This design was run with a modified .lib file in place of the original IHP SG13G2 PDK's. Gate delays, capacitances and power were changed (see the excerpt below), so these are not the results of the original IHP SG13G2. The PDK's .lef, .gds and wire RC files are unchanged.

===== src/rtl/b_resp_merge.sv =====
// rtl/b_resp_merge.sv - merges slave sub-burst B responses into one master B response
module b_resp_merge #(
    parameter int BID_WIDTH      = 3,
    parameter int BRESP_WIDTH    = 2,
    parameter int SUB_XFER_CNT   = 3,
    parameter int RESP_ARR_WIDTH = 9,
    parameter int FIFO_DEPTH     = 4
) (
    input  logic                                  aclk,
    input  logic                                  arst,
    input  logic                                  aw_push,
    input  logic [BID_WIDTH-1:0]                  aw_id,
    input  logic [$clog2(SUB_XFER_CNT+1)-1:0]     aw_sub_cnt,
    output logic                                  aw_ready,
    input  logic                                  s_b_handshake,
    input  logic [BRESP_WIDTH-1:0]                s_bresp,
    input  logic                                  rd_ready,
    output logic                                  rd_valid,
    output logic [RESP_ARR_WIDTH-1:0]             resp,
    output logic                                  err_unexp
);

    localparam int CNT_W  = $clog2(SUB_XFER_CNT + 1);
    localparam int PTR_W  = (FIFO_DEPTH > 1) ? $clog2(FIFO_DEPTH) : 1;
    localparam int OCC_W  = $clog2(FIFO_DEPTH + 1);
    localparam logic [OCC_W-1:0] FULL_OCC = OCC_W'(FIFO_DEPTH);
    localparam logic [CNT_W-1:0] MAX_SUB  = CNT_W'(SUB_XFER_CNT);

    typedef enum logic [1:0] {
        S_IDLE,
        S_COLLECT,
        S_ISSUE
    } state_t;

    state_t state, state_nxt;

    logic [BID_WIDTH-1:0]   id_mem  [FIFO_DEPTH];
    logic [CNT_W-1:0]       cnt_mem [FIFO_DEPTH];
    logic [PTR_W-1:0]       wr_ptr, rd_ptr;
    logic [OCC_W-1:0]       occ, occ_nxt;

    logic [CNT_W-1:0]       sub_ctr;
    logic [CNT_W-1:0]       sub_inc;
    logic [BRESP_WIDTH-1:0] acc;
    logic [BRESP_WIDTH-1:0] merged;
    logic [CNT_W-1:0]       sub_norm;
    logic [BID_WIDTH-1:0]   head_id;
    logic [CNT_W-1:0]       head_cnt;
    logic                   pop;
    logic                   push_ok;
    logic                   push_drop;
    logic                   hs_collect;
    logic                   last_sub;
    logic                   hs_unexp;

    // Severity rank: DECERR > SLVERR > OKAY > EXOKAY.
    function automatic logic [1:0] bresp_rank(input logic [BRESP_WIDTH-1:0] r);
        logic [1:0] rk;
        case (r[1:0])
            2'b11:   rk = 2'd3;
            2'b10:   rk = 2'd2;
            2'b00:   rk = 2'd1;
            default: rk = 2'd0;
        endcase
        return rk;
    endfunction

    function automatic logic [BRESP_WIDTH-1:0] merge_bresp(
        input logic [BRESP_WIDTH-1:0] a,
        input logic [BRESP_WIDTH-1:0] b
    );
        return (bresp_rank(a) >= bresp_rank(b)) ? a : b;
    endfunction

    function automatic logic [RESP_ARR_WIDTH-1:0] pack_resp(
        input logic [BID_WIDTH-1:0]   id,
        input logic [BRESP_WIDTH-1:0] br
    );
        logic [RESP_ARR_WIDTH-1:0] v;
        v                                  = '0;
        v[0]                               = 1'b1;
        v[BRESP_WIDTH:1]                   = br;
        v[RESP_ARR_WIDTH-1 -: BID_WIDTH]   = id;
        return v;
    endfunction

    assign aw_ready  = (occ != FULL_OCC);
    assign pop       = (state == S_ISSUE) && rd_ready;
    assign rd_valid  = pop;
    // A push that coincides with a pop always fits, even when full.
    assign push_ok   = aw_push && (aw_ready || pop);
    assign push_drop = aw_push && !aw_ready && !pop;

    assign head_id    = id_mem[rd_ptr];
    assign head_cnt   = cnt_mem[rd_ptr];
    assign hs_collect = s_b_handshake && (state == S_COLLECT);
    assign hs_unexp   = s_b_handshake && (state != S_COLLECT);
    assign sub_inc    = sub_ctr + CNT_W'(1);
    assign last_sub   = (sub_inc == head_cnt);
    assign merged     = (sub_ctr == '0) ? s_bresp : merge_bresp(acc, s_bresp);

    always_comb begin
        sub_norm = aw_sub_cnt;
        if (aw_sub_cnt == '0) begin
            sub_norm = CNT_W'(1);
        end else if (aw_sub_cnt >= MAX_SUB) begin
            sub_norm = MAX_SUB;
        end
    end

    always_comb begin
        occ_nxt = occ;
        case ({push_ok, pop})
            2'b10:   occ_nxt = occ + OCC_W'(1);
            2'b01:   occ_nxt = occ - OCC_W'(1);
            default: occ_nxt = occ;
        endcase
    end

    always_comb begin
        state_nxt = state;
        case (state)
            S_IDLE: begin
                if (occ != '0) begin
                    state_nxt = S_COLLECT;
                end
            end
            S_COLLECT: begin
                if (hs_collect && last_sub) begin
                    state_nxt = S_ISSUE;
                end
            end
            S_ISSUE: begin
                if (pop) begin
                    state_nxt = (occ_nxt != '0) ? S_COLLECT : S_IDLE;
                end
            end
            default: state_nxt = S_IDLE;
        endcase
    end

    always_ff @(posedge aclk) begin
        if (arst) begin
            state <= S_IDLE;
        end else begin
            state <= state_nxt;
        end
    end

    always_ff @(posedge aclk) begin
        if (push_ok) begin
            id_mem[wr_ptr]  <= aw_id;
            cnt_mem[wr_ptr] <= sub_norm;
        end
    end

    always_ff @(posedge aclk) begin
        if (arst) begin
            wr_ptr    <= '0;
            rd_ptr    <= '0;
            occ       <= '0;
            sub_ctr   <= '0;
            acc       <= '0;
            resp      <= '0;
            err_unexp <= 1'b0;
        end else begin
            occ <= occ_nxt;
            if (push_ok) begin
                wr_ptr <= wr_ptr + PTR_W'(1);
            end
            if (pop) begin
                rd_ptr <= rd_ptr + PTR_W'(1);
            end
            if (push_drop || hs_unexp) begin
                err_unexp <= 1'b1;
            end
            case (state)
                S_IDLE: begin
                    if (occ != '0) begin
                        sub_ctr <= '0;
                        acc     <= '0;
                    end
                end
                S_COLLECT: begin
                    if (hs_collect) begin
                        sub_ctr <= sub_inc;
                        acc     <= merged;
                        if (last_sub) begin
                            resp <= pack_resp(head_id, merged);
                        end
                    end
                end
                S_ISSUE: begin
                    // The next head's collection starts from a clean slate.
                    if (pop) begin
                        sub_ctr <= '0;
                        acc     <= '0;
                    end
                end
                default: begin
                    sub_ctr <= '0;
                    acc     <= '0;
                end
            endcase
        end
    end

endmodule


===== config.mk =====
export PLATFORM = ihp-sg13g2
export DESIGN_NAME = b_resp_merge
export DESIGN_NICKNAME = d
export VERILOG_FILES = /design/src/rtl/b_resp_merge.sv
export SDC_FILE = /design/constraint.sdc
export NUM_CORES = 1
export LEC_CHECK = 0
export BUFFER_PORTS_ARGS = -buffer_cell sg13g2_buf_4
export CAP_MARGIN = 20
export CORE_MARGIN = 17
export CORE_UTILIZATION = 52
export CTS_CLUSTER_DIAMETER = 150
export DETAILED_ROUTE_END_ITERATION = 12
export LIB_FILES = /design/modified/sg13g2_stdcell_typ_1p20V_25C.lib
export PLACE_DENSITY = 0.8
export SYNTH_ARGS = -nofsm -noshare
export SYNTH_HDL_FRONTEND = slang
export SYNTH_SLANG_ARGS = --single-unit

===== constraint.sdc =====
create_clock -name aclk -period 1.3 [get_ports aclk]
set_input_delay 0 -clock aclk [delete_from_list [all_inputs] [get_ports aclk]]
set_output_delay 0 -clock aclk [all_outputs]
set_load 0.03 [all_outputs]

===== ihp-sg13g2_excerpts/config.mk =====
# Excerpt of ihp-sg13g2/config.mk
# The design's config.mk overrides what is set with ?=.
export DONT_USE_CELLS += \
sg13g2_lgcp_1 \
sg13g2_sighold \
sg13g2_slgcp_1 \
sg13g2_dfrbp_2
export IO_PLACER_V ?= Metal2
export IO_PLACER_H ?= Metal3
export MIN_ROUTING_LAYER    ?= Metal2
export MAX_ROUTING_LAYER    ?= Metal5

===== ihp-sg13g2_excerpts/tech.lef =====
# Excerpt of ihp-sg13g2/lef/sg13g2_tech.lef
LAYER Metal1
  TYPE ROUTING ;
  DIRECTION HORIZONTAL ;
  PITCH 0.42 ;
  WIDTH 0.16 ;
END Metal1
LAYER Metal2
  TYPE ROUTING ;
  DIRECTION VERTICAL ;
  PITCH 0.48 ;
  WIDTH 0.20 ;
END Metal2
LAYER Metal3
  TYPE ROUTING ;
  DIRECTION HORIZONTAL ;
  PITCH 0.42 ;
  WIDTH 0.20 ;
END Metal3
LAYER Metal4
  TYPE ROUTING ;
  DIRECTION VERTICAL ;
  PITCH 0.48 ;
  WIDTH 0.20 ;
END Metal4
LAYER Metal5
  TYPE ROUTING ;
  DIRECTION HORIZONTAL ;
  PITCH 0.42 ;
  WIDTH 0.20 ;
END Metal5
# Excerpt of ihp-sg13g2/lef/sg13g2_stdcell.lef
SITE CoreSite
  CLASS CORE ;
  SIZE 0.48 BY 3.78 ;
END CoreSite

===== ihp-sg13g2_excerpts/setRC.tcl =====
# Excerpt of ihp-sg13g2/setRC.tcl
# Resistance in kohm and capacitance in pF, per um of wire. Final timing uses extracted values instead.
set_layer_rc -layer Metal2 -resistance 2.53519E-03 -capacitance 1.69121E-04
set_layer_rc -layer Metal3 -resistance 1.54329E-03 -capacitance 1.82832E-04
set_layer_rc -layer Metal4 -resistance 6.31424E-04 -capacitance 1.66454E-04
set_layer_rc -layer Metal5 -resistance 6.84051E-04 -capacitance 8.57431E-05
set_wire_rc -signal -resistance 2.07259E-03 -capacitance 1.73072E-04
set_wire_rc -clock -resistance 2.48603E-03 -capacitance 1.44812E-04

===== ihp-sg13g2_excerpts/modified/cells.lib =====
/* Modified .lib (not the original IHP SG13G2 values) */
/* Excerpt of the modified library that the flow read. It holds, for a selection of cell families,
   the type with the most total area after synthesis. Some cells of the worst setup path after
   layout are included. Some of that path's arcs have their delay table, with only the index points
   near the path's slews and loads. Of an arc's conditions, only those that set its delay on the
   path are kept. Further tables are examples, with their first few index points only. Everything
   else is left out. */
/* /design/modified/sg13g2_stdcell_typ_1p20V_25C.lib (modified) */
library (sg13g2_stdcell_typ_1p20V_25C) {
  delay_model : table_lookup;
  capacitive_load_unit (1,pf);
  leakage_power_unit : "1pW";
  time_unit : "1ns";
  voltage_unit : "1V";
  input_threshold_pct_fall : 50;
  input_threshold_pct_rise : 50;
  nom_voltage : 1.2;
  output_threshold_pct_fall : 50;
  output_threshold_pct_rise : 50;
  slew_lower_threshold_pct_fall : 20;
  slew_lower_threshold_pct_rise : 20;
  slew_upper_threshold_pct_fall : 80;
  slew_upper_threshold_pct_rise : 80;
  power_lut_template (POWER_7x7ds1) {
    variable_1 : input_transition_time;
    variable_2 : total_output_net_capacitance;
  }
  lu_table_template (TIMING_DELAY_7x7ds1) {
    variable_1 : input_net_transition;
    variable_2 : total_output_net_capacitance;
  }
  power_lut_template (passive_POWER_7x1ds1) {
    variable_1 : input_transition_time;
  }
  cell (sg13g2_a21oi_1) {
    area : 9.072;
    cell_leakage_power : 170.571;
    pin (Y) {
      direction : "output";
      function : "!((A1*A2)+B1)";
      timing () {
        related_pin : "A2";
        timing_sense : negative_unate;
        timing_type : combinational;
        cell_fall (TIMING_DELAY_7x7ds1) {
          index_1 ("0.0966, 0.174");
          index_2 ("0.001, 0.0234");
          values ( \
            "0.10081, 0.24406", \
            "0.127124, 0.289013" \
          );
        }
      }
    }
    pin (A1) {
      direction : "input";
      capacitance : 0.00274267;
    }
    pin (A2) {
      direction : "input";
      capacitance : 0.00277504;
    }
    pin (B1) {
      direction : "input";
      capacitance : 0.00261924;
    }
  }
  cell (sg13g2_and2_1) {
    area : 9.072;
    cell_leakage_power : 283.477;
    pin (X) {
      direction : "output";
      function : "(A*B)";
      timing () {
        related_pin : "A";
        timing_sense : positive_unate;
        timing_type : combinational;
        cell_rise (TIMING_DELAY_7x7ds1) {
          index_1 ("0.0186, 0.0966");
          index_2 ("0.001, 0.0234, 0.039");
          values ( \
            "0.0928165, 0.189115, 0.250299", \
            "0.137882, 0.235543, 0.296621" \
          );
        }
      }
    }
    pin (A) {
      direction : "input";
      capacitance : 0.0032799;
    }
    pin (B) {
      direction : "input";
      capacitance : 0.00327159;
    }
  }
  cell (sg13g2_buf_1) {
    area : 7.2576;
    cell_leakage_power : 230.563;
    pin (X) {
      direction : "output";
      function : "A";
      timing () {
        related_pin : "A";
        timing_sense : positive_unate;
        timing_type : combinational;
        cell_rise (TIMING_DELAY_7x7ds1) {
          index_1 ("0.0186, 0.0966");
          index_2 ("0.001, 0.0234");
          values ( \
            "0.057653, 0.133765", \
            "0.0962502, 0.173104" \
          );
        }
      }
    }
    pin (A) {
      direction : "input";
      capacitance : 0.00282924;
    }
  }
  cell (sg13g2_dfrbpq_1) {
    area : 48.9888;
    cell_leakage_power : 1317.13;
    pin (Q) {
      direction : "output";
      function : "IQ";
    }
    pin (CLK) {
      direction : "input";
      capacitance : 0.00296356;
      internal_power () {
        rise_power (passive_POWER_7x1ds1) {
          index_1 ("0.0186, 0.0966");
          values ( \
            "0.0159074, 0.0153511" \
          );
        }
      }
    }
    pin (D) {
      direction : "input";
      capacitance : 0.00151899;
    }
    pin (RESET_B) {
      direction : "input";
      capacitance : 0.00544273;
    }
    ff (IQ,IQN) {
      clear : "RESET_B'";
      clocked_on : "CLK";
      next_state : "D";
    }
  }
  cell (sg13g2_dfrbpq_2) {
    area : 50.8032;
    pin (Q) {
      direction : "output";
      function : "IQ";
      timing () {
        related_pin : "CLK";
        timing_sense : non_unate;
        timing_type : rising_edge;
        cell_rise (TIMING_DELAY_7x7ds1) {
          index_1 ("0.0186, 0.0966");
          index_2 ("0.001, 0.0468");
          values ( \
            "0.194276, 0.277524", \
            "0.237832, 0.321071" \
          );
        }
      }
    }
    pin (CLK) {
      direction : "input";
      capacitance : 0.00297359;
    }
    pin (D) {
      direction : "input";
      capacitance : 0.00152291;
    }
    pin (RESET_B) {
      direction : "input";
      capacitance : 0.00548987;
    }
    ff (IQ,IQN) {
      clear : "RESET_B'";
      clocked_on : "CLK";
      next_state : "D";
    }
  }
  cell (sg13g2_inv_1) {
    area : 5.4432;
    cell_leakage_power : 168.219;
    pin (Y) {
      direction : "output";
      function : "!(A)";
      timing () {
        related_pin : "A";
        timing_sense : negative_unate;
        timing_type : combinational;
        cell_rise (TIMING_DELAY_7x7ds1) {
          index_1 ("0.0186, 0.0966, 0.174");
          index_2 ("0.001, 0.0234, 0.039");
          values ( \
            "0.0275567, 0.113762, 0.171704", \
            "0.0533768, 0.170688, 0.230938", \
            "0.0662755, 0.21578, 0.283058" \
          );
        }
      }
    }
    pin (A) {
      direction : "input";
      capacitance : 0.00332624;
    }
  }
  cell (sg13g2_mux2_1) {
    area : 18.144;
    cell_leakage_power : 593.677;
    pin (X) {
      direction : "output";
      function : "(!S*A0)+(S*A1)";
      internal_power () {
        related_pin : "S";
        rise_power (POWER_7x7ds1) {
          index_1 ("0.0186, 0.0966, 0.174");
          index_2 ("0.001, 0.0234");
          values ( \
            "0.00934907, 0.00974109", \
            "0.00925499, 0.00962713", \
            "0.00922286, 0.00952207" \
          );
        }
      }
    }
    pin (A0) {
      direction : "input";
      capacitance : 0.00311422;
    }
    pin (A1) {
      direction : "input";
      capacitance : 0.00323076;
    }
    pin (S) {
      direction : "input";
      capacitance : 0.00565635;
    }
  }
  cell (sg13g2_mux2_2) {
    area : 19.9584;
    pin (X) {
      direction : "output";
      function : "(!S*A0)+(S*A1)";
      timing () {
        related_pin : "S";
        timing_sense : negative_unate;
        timing_type : combinational;
        when : "(A0 * !A1)";
        cell_fall (TIMING_DELAY_7x7ds1) {
          index_1 ("0.174, 0.3294, 0.6408");
          index_2 ("0.001, 0.0468");
          values ( \
            "0.283304, 0.387124", \
            "0.323751, 0.427514", \
            "0.382787, 0.486354" \
          );
        }
      }
    }
    pin (A0) {
      direction : "input";
      capacitance : 0.00310473;
    }
    pin (A1) {
      direction : "input";
      capacitance : 0.0032203;
    }
    pin (S) {
      direction : "input";
      capacitance : 0.00564724;
    }
  }
  cell (sg13g2_mux4_1) {
    area : 38.1024;
    pin (X) {
      direction : "output";
      function : "(A0*(!S0*!S1))+(A1*(S0*!S1))+(A2*(!S0*S1))+(A3*(S0*S1))";
      timing () {
        related_pin : "S0";
        timing_sense : negative_unate;
        timing_type : combinational;
        when : "(A2 * !A3 * S1)";
        cell_fall (TIMING_DELAY_7x7ds1) {
          index_1 ("0.0186, 0.0966");
          index_2 ("0.001, 0.0234");
          values ( \
            "0.257182, 0.364028", \
            "0.309445, 0.416105" \
          );
        }
      }
    }
    pin (A0) {
      direction : "input";
      capacitance : 0.00311629;
    }
    pin (A1) {
      direction : "input";
      capacitance : 0.00309091;
    }
    pin (A2) {
      direction : "input";
      capacitance : 0.00311478;
    }
    pin (A3) {
      direction : "input";
      capacitance : 0.00318395;
    }
    pin (S0) {
      direction : "input";
      capacitance : 0.00923863;
    }
    pin (S1) {
      direction : "input";
      capacitance : 0.00562022;
    }
  }
  cell (sg13g2_nand2b_1) {
    area : 9.072;
    cell_leakage_power : 199.358;
    pin (Y) {
      direction : "output";
      function : "!(!A_N*B)";
      timing () {
        related_pin : "A_N";
        timing_sense : positive_unate;
        timing_type : combinational;
        cell_rise (TIMING_DELAY_7x7ds1) {
          index_1 ("0.0186, 0.0966");
          index_2 ("0.001, 0.0234");
          values ( \
            "0.0479227, 0.108158", \
            "0.0786058, 0.139366" \
          );
        }
      }
    }
    pin (A_N) {
      direction : "input";
      capacitance : 0.00264577;
    }
    pin (B) {
      direction : "input";
      capacitance : 0.00356994;
    }
  }
  cell (sg13g2_nor2_1) {
    area : 7.2576;
    cell_leakage_power : 178.286;
    pin (Y) {
      direction : "output";
      function : "!(A+B)";
      timing () {
        related_pin : "A";
        timing_sense : negative_unate;
        timing_type : combinational;
        cell_rise (TIMING_DELAY_7x7ds1) {
          index_1 ("0.0186, 0.0966");
          index_2 ("0.001, 0.0234");
          values ( \
            "0.0461427, 0.190209", \
            "0.0721717, 0.224444" \
          );
        }
      }
      internal_power () {
        related_pin : "B";
        rise_power (POWER_7x7ds1) {
          index_1 ("0.0186, 0.0966");
          index_2 ("0.001, 0.0234");
          values ( \
            "0.0027482, 0.00326222", \
            "0.00264557, 0.00295059" \
          );
        }
      }
    }
    pin (A) {
      direction : "input";
      capacitance : 0.00316231;
    }
    pin (B) {
      direction : "input";
      capacitance : 0.00303582;
    }
  }
  cell (sg13g2_o21ai_1) {
    area : 9.072;
    cell_leakage_power : 193.759;
    pin (Y) {
      direction : "output";
      function : "!((A1+A2)*B1)";
      timing () {
        related_pin : "A2";
        timing_sense : negative_unate;
        timing_type : combinational;
        cell_rise (TIMING_DELAY_7x7ds1) {
          index_1 ("0.0186, 0.0966, 0.174");
          index_2 ("0.001, 0.0234");
          values ( \
            "0.0771986, 0.2856", \
            "0.116025, 0.332629", \
            "0.143275, 0.378569" \
          );
        }
      }
    }
    pin (A1) {
      direction : "input";
      capacitance : 0.00397843;
    }
    pin (A2) {
      direction : "input";
      capacitance : 0.00394191;
    }
    pin (B1) {
      direction : "input";
      capacitance : 0.00378736;
    }
  }
  cell (sg13g2_or2_1) {
    area : 9.072;
    cell_leakage_power : 172.343;
    pin (X) {
      direction : "output";
      function : "(A+B)";
      timing () {
        related_pin : "A";
        timing_sense : positive_unate;
        timing_type : combinational;
        cell_rise (TIMING_DELAY_7x7ds1) {
          index_1 ("0.0186, 0.0966");
          index_2 ("0.001, 0.0234");
          values ( \
            "0.0496027, 0.10766", \
            "0.0823068, 0.140825" \
          );
        }
      }
    }
    pin (A) {
      direction : "input";
      capacitance : 0.00298719;
    }
    pin (B) {
      direction : "input";
      capacitance : 0.00277952;
    }
  }
  cell (sg13g2_tiehi) {
    area : 7.2576;
    cell_leakage_power : 123.1;
    pin (L_HI) {
      direction : "output";
      function : "1";
    }
  }
  cell (sg13g2_xnor2_1) {
    area : 14.5152;
    cell_leakage_power : 323.313;
    pin (Y) {
      direction : "output";
      function : "!(A^B)";
      timing () {
        related_pin : "B";
        timing_sense : non_unate;
        timing_type : combinational;
        cell_rise (TIMING_DELAY_7x7ds1) {
          index_1 ("0.0186, 0.0966, 0.174");
          index_2 ("0.001, 0.0234, 0.039");
          values ( \
            "0.0560966, 0.21445, 0.321577", \
            "0.0897725, 0.257305, 0.364778", \
            "0.110893, 0.298091, 0.406717" \
          );
        }
      }
    }
    pin (A) {
      direction : "input";
      capacitance : 0.00579044;
    }
    pin (B) {
      direction : "input";
      capacitance : 0.00524096;
    }
  }
}

Results with the modified .lib:
* After elaboration in Yosys (flattened, before gate mapping)
Memory sizes are Yosys's and may differ from the RTL's. A register that Yosys moved wholly into a read port is not among the register bits. Index checks and enable logic that the tools add are counted.
Storage, ports and cells: bits in registers 20, memory bits (writable) 20, input port bits 12, memories kept 2
Memory list:
- id_mem | depth 4, bits a word 3, read ports 1, clocked after Yosys merged registers in 1, wr ports 1, RTL line 37 | logic [BID_WIDTH-1:0] id_mem [FIFO_DEPTH];
- cnt_mem | depth 4, bits a word 2, read ports 1, clocked after Yosys merged registers in 1, wr ports 1, RTL line 38 | logic [CNT_W-1:0] cnt_mem [FIFO_DEPTH];
Operators by class: add/sub/neg operators 5, magnitude comparators 2, equality and inequality tests 15, muxes and demuxes 22, reduce and logical (&&, ||, !) cells 21
Operators with widths (number):
- 2-bit case mux with 3 select lines | 5
- 2-bit 2-to-1 mux | 13
- 2-bit == test (second input constant) | 6
- 2-bit zero test | 5
- 3-bit AND reduction | 3
- 1-bit logical AND | 7
- 2-bit by 1-bit adder with 2-bit output (second input constant) | 3
- 2-bit inequality test (second input constant) | 3
- 3-bit case mux with 2 select lines | 1
- 3-bit nonzero test | 2
- 2-bit by 1-bit == test with 1-bit output (second input constant) | 2
- 2-bit by 1-bit inequality test with 1-bit output (second input constant) | 2
- 3-bit by 1-bit adder with 3-bit output (second input constant) | 1
- 1-bit 2-to-1 mux | 3
- 3-bit inequality test (second input constant) | 1
- 3-bit by 1-bit subtractor with 3-bit output (second input constant) | 1
- 2-bit == test | 1
- 2-bit >= comparator | 1
- 2-bit >= comparator (second input constant) | 1
- 1-bit zero test | 2
- 1-bit logical OR | 2

* Logic depth before layout (Yosys ltp)
word-level depth 10, depth in mapped cells 7, depth with buffers taken out 5

* Least setup slack after synthesis
Ideal clock, no wire load.
path type register to register, start point reg with a tool-made name, end point reg resp[1], setup time 151 ps, arrival time 1283 ps, path slack -134 ps, stages on the path, launching flop included 6, cell sequence dfrbpq_1 > mux4_1 > xnor2_1 > mux2_2 > o21ai_1 > a21oi_1
RTL lines:
- end signal, assigned | RTL line 189 | resp <= pack_resp(head_id, merged);
- end, declared | RTL line 19 | output logic [RESP_ARR_WIDTH-1:0] resp,

* Use of the excerpt's cells after synthesis
Instances and area:
- dfrbpq_1 | number 42, area 2057.5 sq um
- mux2_1 | number 20, area 362.9 sq um
- mux4_1 | number 5, area 190.5 sq um
- nor2_1 | number 18, area 130.6 sq um
- a21oi_1 | number 14, area 127.0 sq um
- o21ai_1 | number 11, area 99.8 sq um
- nand2b_1 | number 7, area 63.5 sq um
- xnor2_1 | number 4, area 58.1 sq um
- buf_1 | number 7, area 50.8 sq um
- inv_1 | number 8, area 43.5 sq um
- mux2_2 | number 2, area 39.9 sq um
- and2_1 | number 2, area 18.1 sq um
- or2_1 | number 2, area 18.1 sq um
- tiehi | number 1, area 7.3 sq um
- types not in the excerpt (14) | number 38, area 386.3 sq um
- all cells | number 181, area 3654.1 sq um

* Worst setup path after layout, arc by arc
With extracted wires. A load is pins plus wire; the timer also models wire resistance, so a delay can differ from the table's value at that load.
Launch: path type register to register, launch clock arrival 0.2792 ns
Arcs:
- dfrbpq_2 | timing arc CLK->Q, edge in and out rise->rise, wire delay to the input 0.0000 ns, input slew 0.0566 ns, load 0.0235 pF, cell delay 0.2564 ns
- mux4_1 | timing arc S0->X, edge in and out rise->fall, wire delay to the input 0.0001 ns, input slew 0.0690 ns, load 0.0069 pF, cell delay 0.3190 ns
- xnor2_1 | timing arc B->Y, edge in and out fall->rise, wire delay to the input 0.0001 ns, input slew 0.0642 ns, load 0.0146 pF, cell delay 0.1754 ns
- mux2_2 | timing arc S->X, edge in and out rise->fall, wire delay to the input 0.0001 ns, input slew 0.1764 ns, load 0.0308 pF, cell delay 0.3512 ns
- o21ai_1 | timing arc A2->Y, edge in and out fall->rise, wire delay to the input 0.0002 ns, input slew 0.1053 ns, load 0.0046 pF, cell delay 0.1539 ns
- a21oi_1 | timing arc A2->Y, edge in and out rise->fall, wire delay to the input 0.0000 ns, input slew 0.1202 ns, load 0.0026 pF, cell delay 0.1194 ns
End of the path: arrival time 1.6551 ns, data required time 1.4268 ns, path slack -0.2282 ns

Results with the modified .lib:
==> summary.txt <==
outcome -> finished with violations
failing checks -> setup timing
DRT Pass-1 Iters -> 4
IO Count -> 24
post-synthesis register bit count -> 42
Die Wd -> 118 um
CTS clk-pin slew, worst paths -> 0.06 ns
max-fanout violation count -> 0
Hold Fails Final Rpt -> 0
dpl ws -> -0.201 ns
Period minus WS final -> 1.53 ns
Initial Util -> 0.551
clock buffer depth -> 2
Least-Margin Pin Slew -> 0.230 ns
CORE AREA -> 0.00663 sq mm
drt wl/cell -> 20.5 um
most common cell after layout, fill and taps aside -> tiehi
Starting DRT DRC Count -> 60
routed vias/inst -> 5.24
Peak Freq -> 0.654 GHz
unrepaired setup endpoints after global routing -> true
number of max-cap violations -> 0
final wirelength -> 5850 um
hold crit path type -> primary input to flip-flop
pwr dens -> 938 mW/mm^2
Setup violations, final -> 8
largest net degree at the start of global routing -> 9
Final GP Congestion -> 0.451
final slew viol count -> 0
placed cell area -> 0.00437 sq mm
Vias -> 1494
setup TNS -> -1.64 ns
DIE AREA -> 0.0139 sq mm
antenna violations before repair -> 0
syn_area_per_cell -> 20.2 sq um
Final Power -> 4.46 mW
highest-count cells in the layout ignoring fill and taps -> 42 x tiehi, 40 x dfrbpq_1, 31 x buf_4
final worst slack -> -0.228 ns
CP Class -> flip-flop to flip-flop
placed wire-length estimate -> 4480 um
CP cell instances -> mux4_1 > xnor2_1 > mux2_2 > o21ai_1 > a21oi_1
TritonCTS Buffers -> 9
first-pass GRT wire length -> 9430 um
# DRC -> 0
Crit path max-delay family -> multiplexers
worst path bufs/invs -> 0
number of global-route vias before repair -> 1546
critical path's slowest cell -> mux2_2
cell area after layout -> 0.00476 sq mm
antenna cell count -> 0
CP max stage delay -> 0.35 ns
Global Route Usage Sum -> 0.0607
critical path peak fanout -> 6
GR Overflow Total -> 0
clock latency on the worst-skew pair -> 0.28 ns
normalized max-slew margin -> 0.908
synthesized instance count -> 181
TAP cells -> 0
clock skew -> 0.00744 ns
clock sinks -> 42
post-route ant nets -> 0
leakage -> 324 nW
register area share after synthesis -> 0.563
Core Rows -> 21
CTS tree -> done
WP data arrival -> 1.66 ns
Critical Path End Type -> flip-flop
final hold slack -> 0.0148 ns
Max IR drop VDD -> 5.59 mV
Req. time, crit path -> 1.43 ns
synth unique cells -> 28
crit share post-route -> 1.18
Layout fillers -> 288
yosys warns -> 2
Port Buf Inserts -> 20
Worst Setup Start Kind -> flip-flop
share of layout cells above drive strength 1 -> 0.193
mapped cell area -> 0.00365 sq mm
Area Overhead vs Synth -> 30.2%
root buf cell -> buf_4
H-tree depth -> 3
Die H -> 118 um
# nets final -> 293
-- final timing paths --
check                    startpoint                endpoint  slack, ns  depth (start not counted)
max reg2reg               flip-flop   state[0]$_SDFFE_PP0P_      -0.23                          5
min                   s_b_handshake  err_unexp$_SDFFE_PP0P_       0.01                          3
max                       flip-flop   state[0]$_SDFFE_PP0P_      -0.23                          5
min reg2reg  id_mem[0][2]$_DFFE_PP_  id_mem[0][2]$_DFFE_PP_       0.40                          1
-- cells by family (layout without fill, tap and decap cells) --
group	count (synthesis)	after routing	share of synthesized area
muxes	27	27	0.162
other	2	45	0.00397
AOI/OAI and AO/OA	30	30	0.0779
and+or+nand+nor	56	56	0.133
buffers and inverters	17	78	0.0323
DFF	42	42	0.563
xor gates and xnor gates	7	7	0.0278
-- Yosys cell counts --
cell / count / area (sq um)
dfrbpq_1: 42 / 2060
xnor2_1: 4 / 58.1
a22oi_1: 4 / 43.4
a221oi_1: 1 / 14.5
xor2_1: 3 / 43.5
buf_2: 1 / 9.07
nor2_2: 1 / 10.9
nand4_1: 2 / 21.8
nand3b_1: 2 / 25.4
nor2b_1: 5 / 45.4
nand3_1: 7 / 63.5
mux4_1: 5 / 191
nand2b_1: 7 / 63.5
buf_1: 7 / 50.8
mux2_1: 20 / 363
buf_4: 1 / 14.5
tielo: 1 / 7.26
a21oi_1: 14 / 127
nor2_1: 18 / 131
o21ai_1: 11 / 99.8
tiehi: 1 / 7.26
nand2_1: 6 / 43.5
nor3_2: 1 / 16.3
nor3_1: 3 / 27.2
mux2_2: 2 / 39.9
inv_1: 8 / 43.5
or2_1: 2 / 18.1
and2_1: 2 / 18.1
-- flip-flops by register name, summed over array words and instances, names as in the netlist, named ones only --
register	count
id_mem	12
cnt_mem	8
resp	6
occ	3
acc	2
rd_ptr	2
state	2
sub_ctr	2
wr_ptr	2
err_unexp	1
-- metrics by stage --
stage | utilization | cells
floorplan | - | 224
detailed placement | 0.659 | 255
global placement | 0.659 | 255
finish | 0.718 | 285
CTS | 0.712 | 281
global route | 0.718 | 285
-- worst min-delay path: cells and delay by family --
family | cells | cell delay (ns)
AO/OA/AOI/OAI | 2 | 0.17
buffers and inverters | 1 | 0.07
-- area by class of cell --
class                           instances  area (sq um)  share of cell area
Timing Repair Buffer                   55           640               0.135
Inverter                                8          43.5             0.00915
Clock buffer                           15           185              0.0389
Sequential cell                        42          2060               0.433
Multi-Input combinational cell        120          1500               0.316
Tie cell                               45           327              0.0686
-- routing by layer --
metal / wire, um / track usage / share of wire
Metal5: 0 / 0 / 0
Metal4: 110 / 0 / 0.019
Metal3: 2370 / 0.0902 / 0.41
Metal2: 3370 / 0.161 / 0.58
-- where the power goes --
part | switching (mW) | internal, mW | total, mW
logic | 0.228 | 0.359 | 0.587
clock network | 0.312 | 0.495 | 0.807
registers | 0.104 | 2.97 | 3.07
-- repair_timing --
item,4_1_cts,5_1_grt
setup endpoints to repair,19,16
pin swaps,6,4
hold buffers,5,0
gates cloned,0,0
gates resized for setup,5,4
endpoints found under the hold margin,18,0
setup buffers,6,4
No activity file was read; power rests on OpenSTA's default activity.
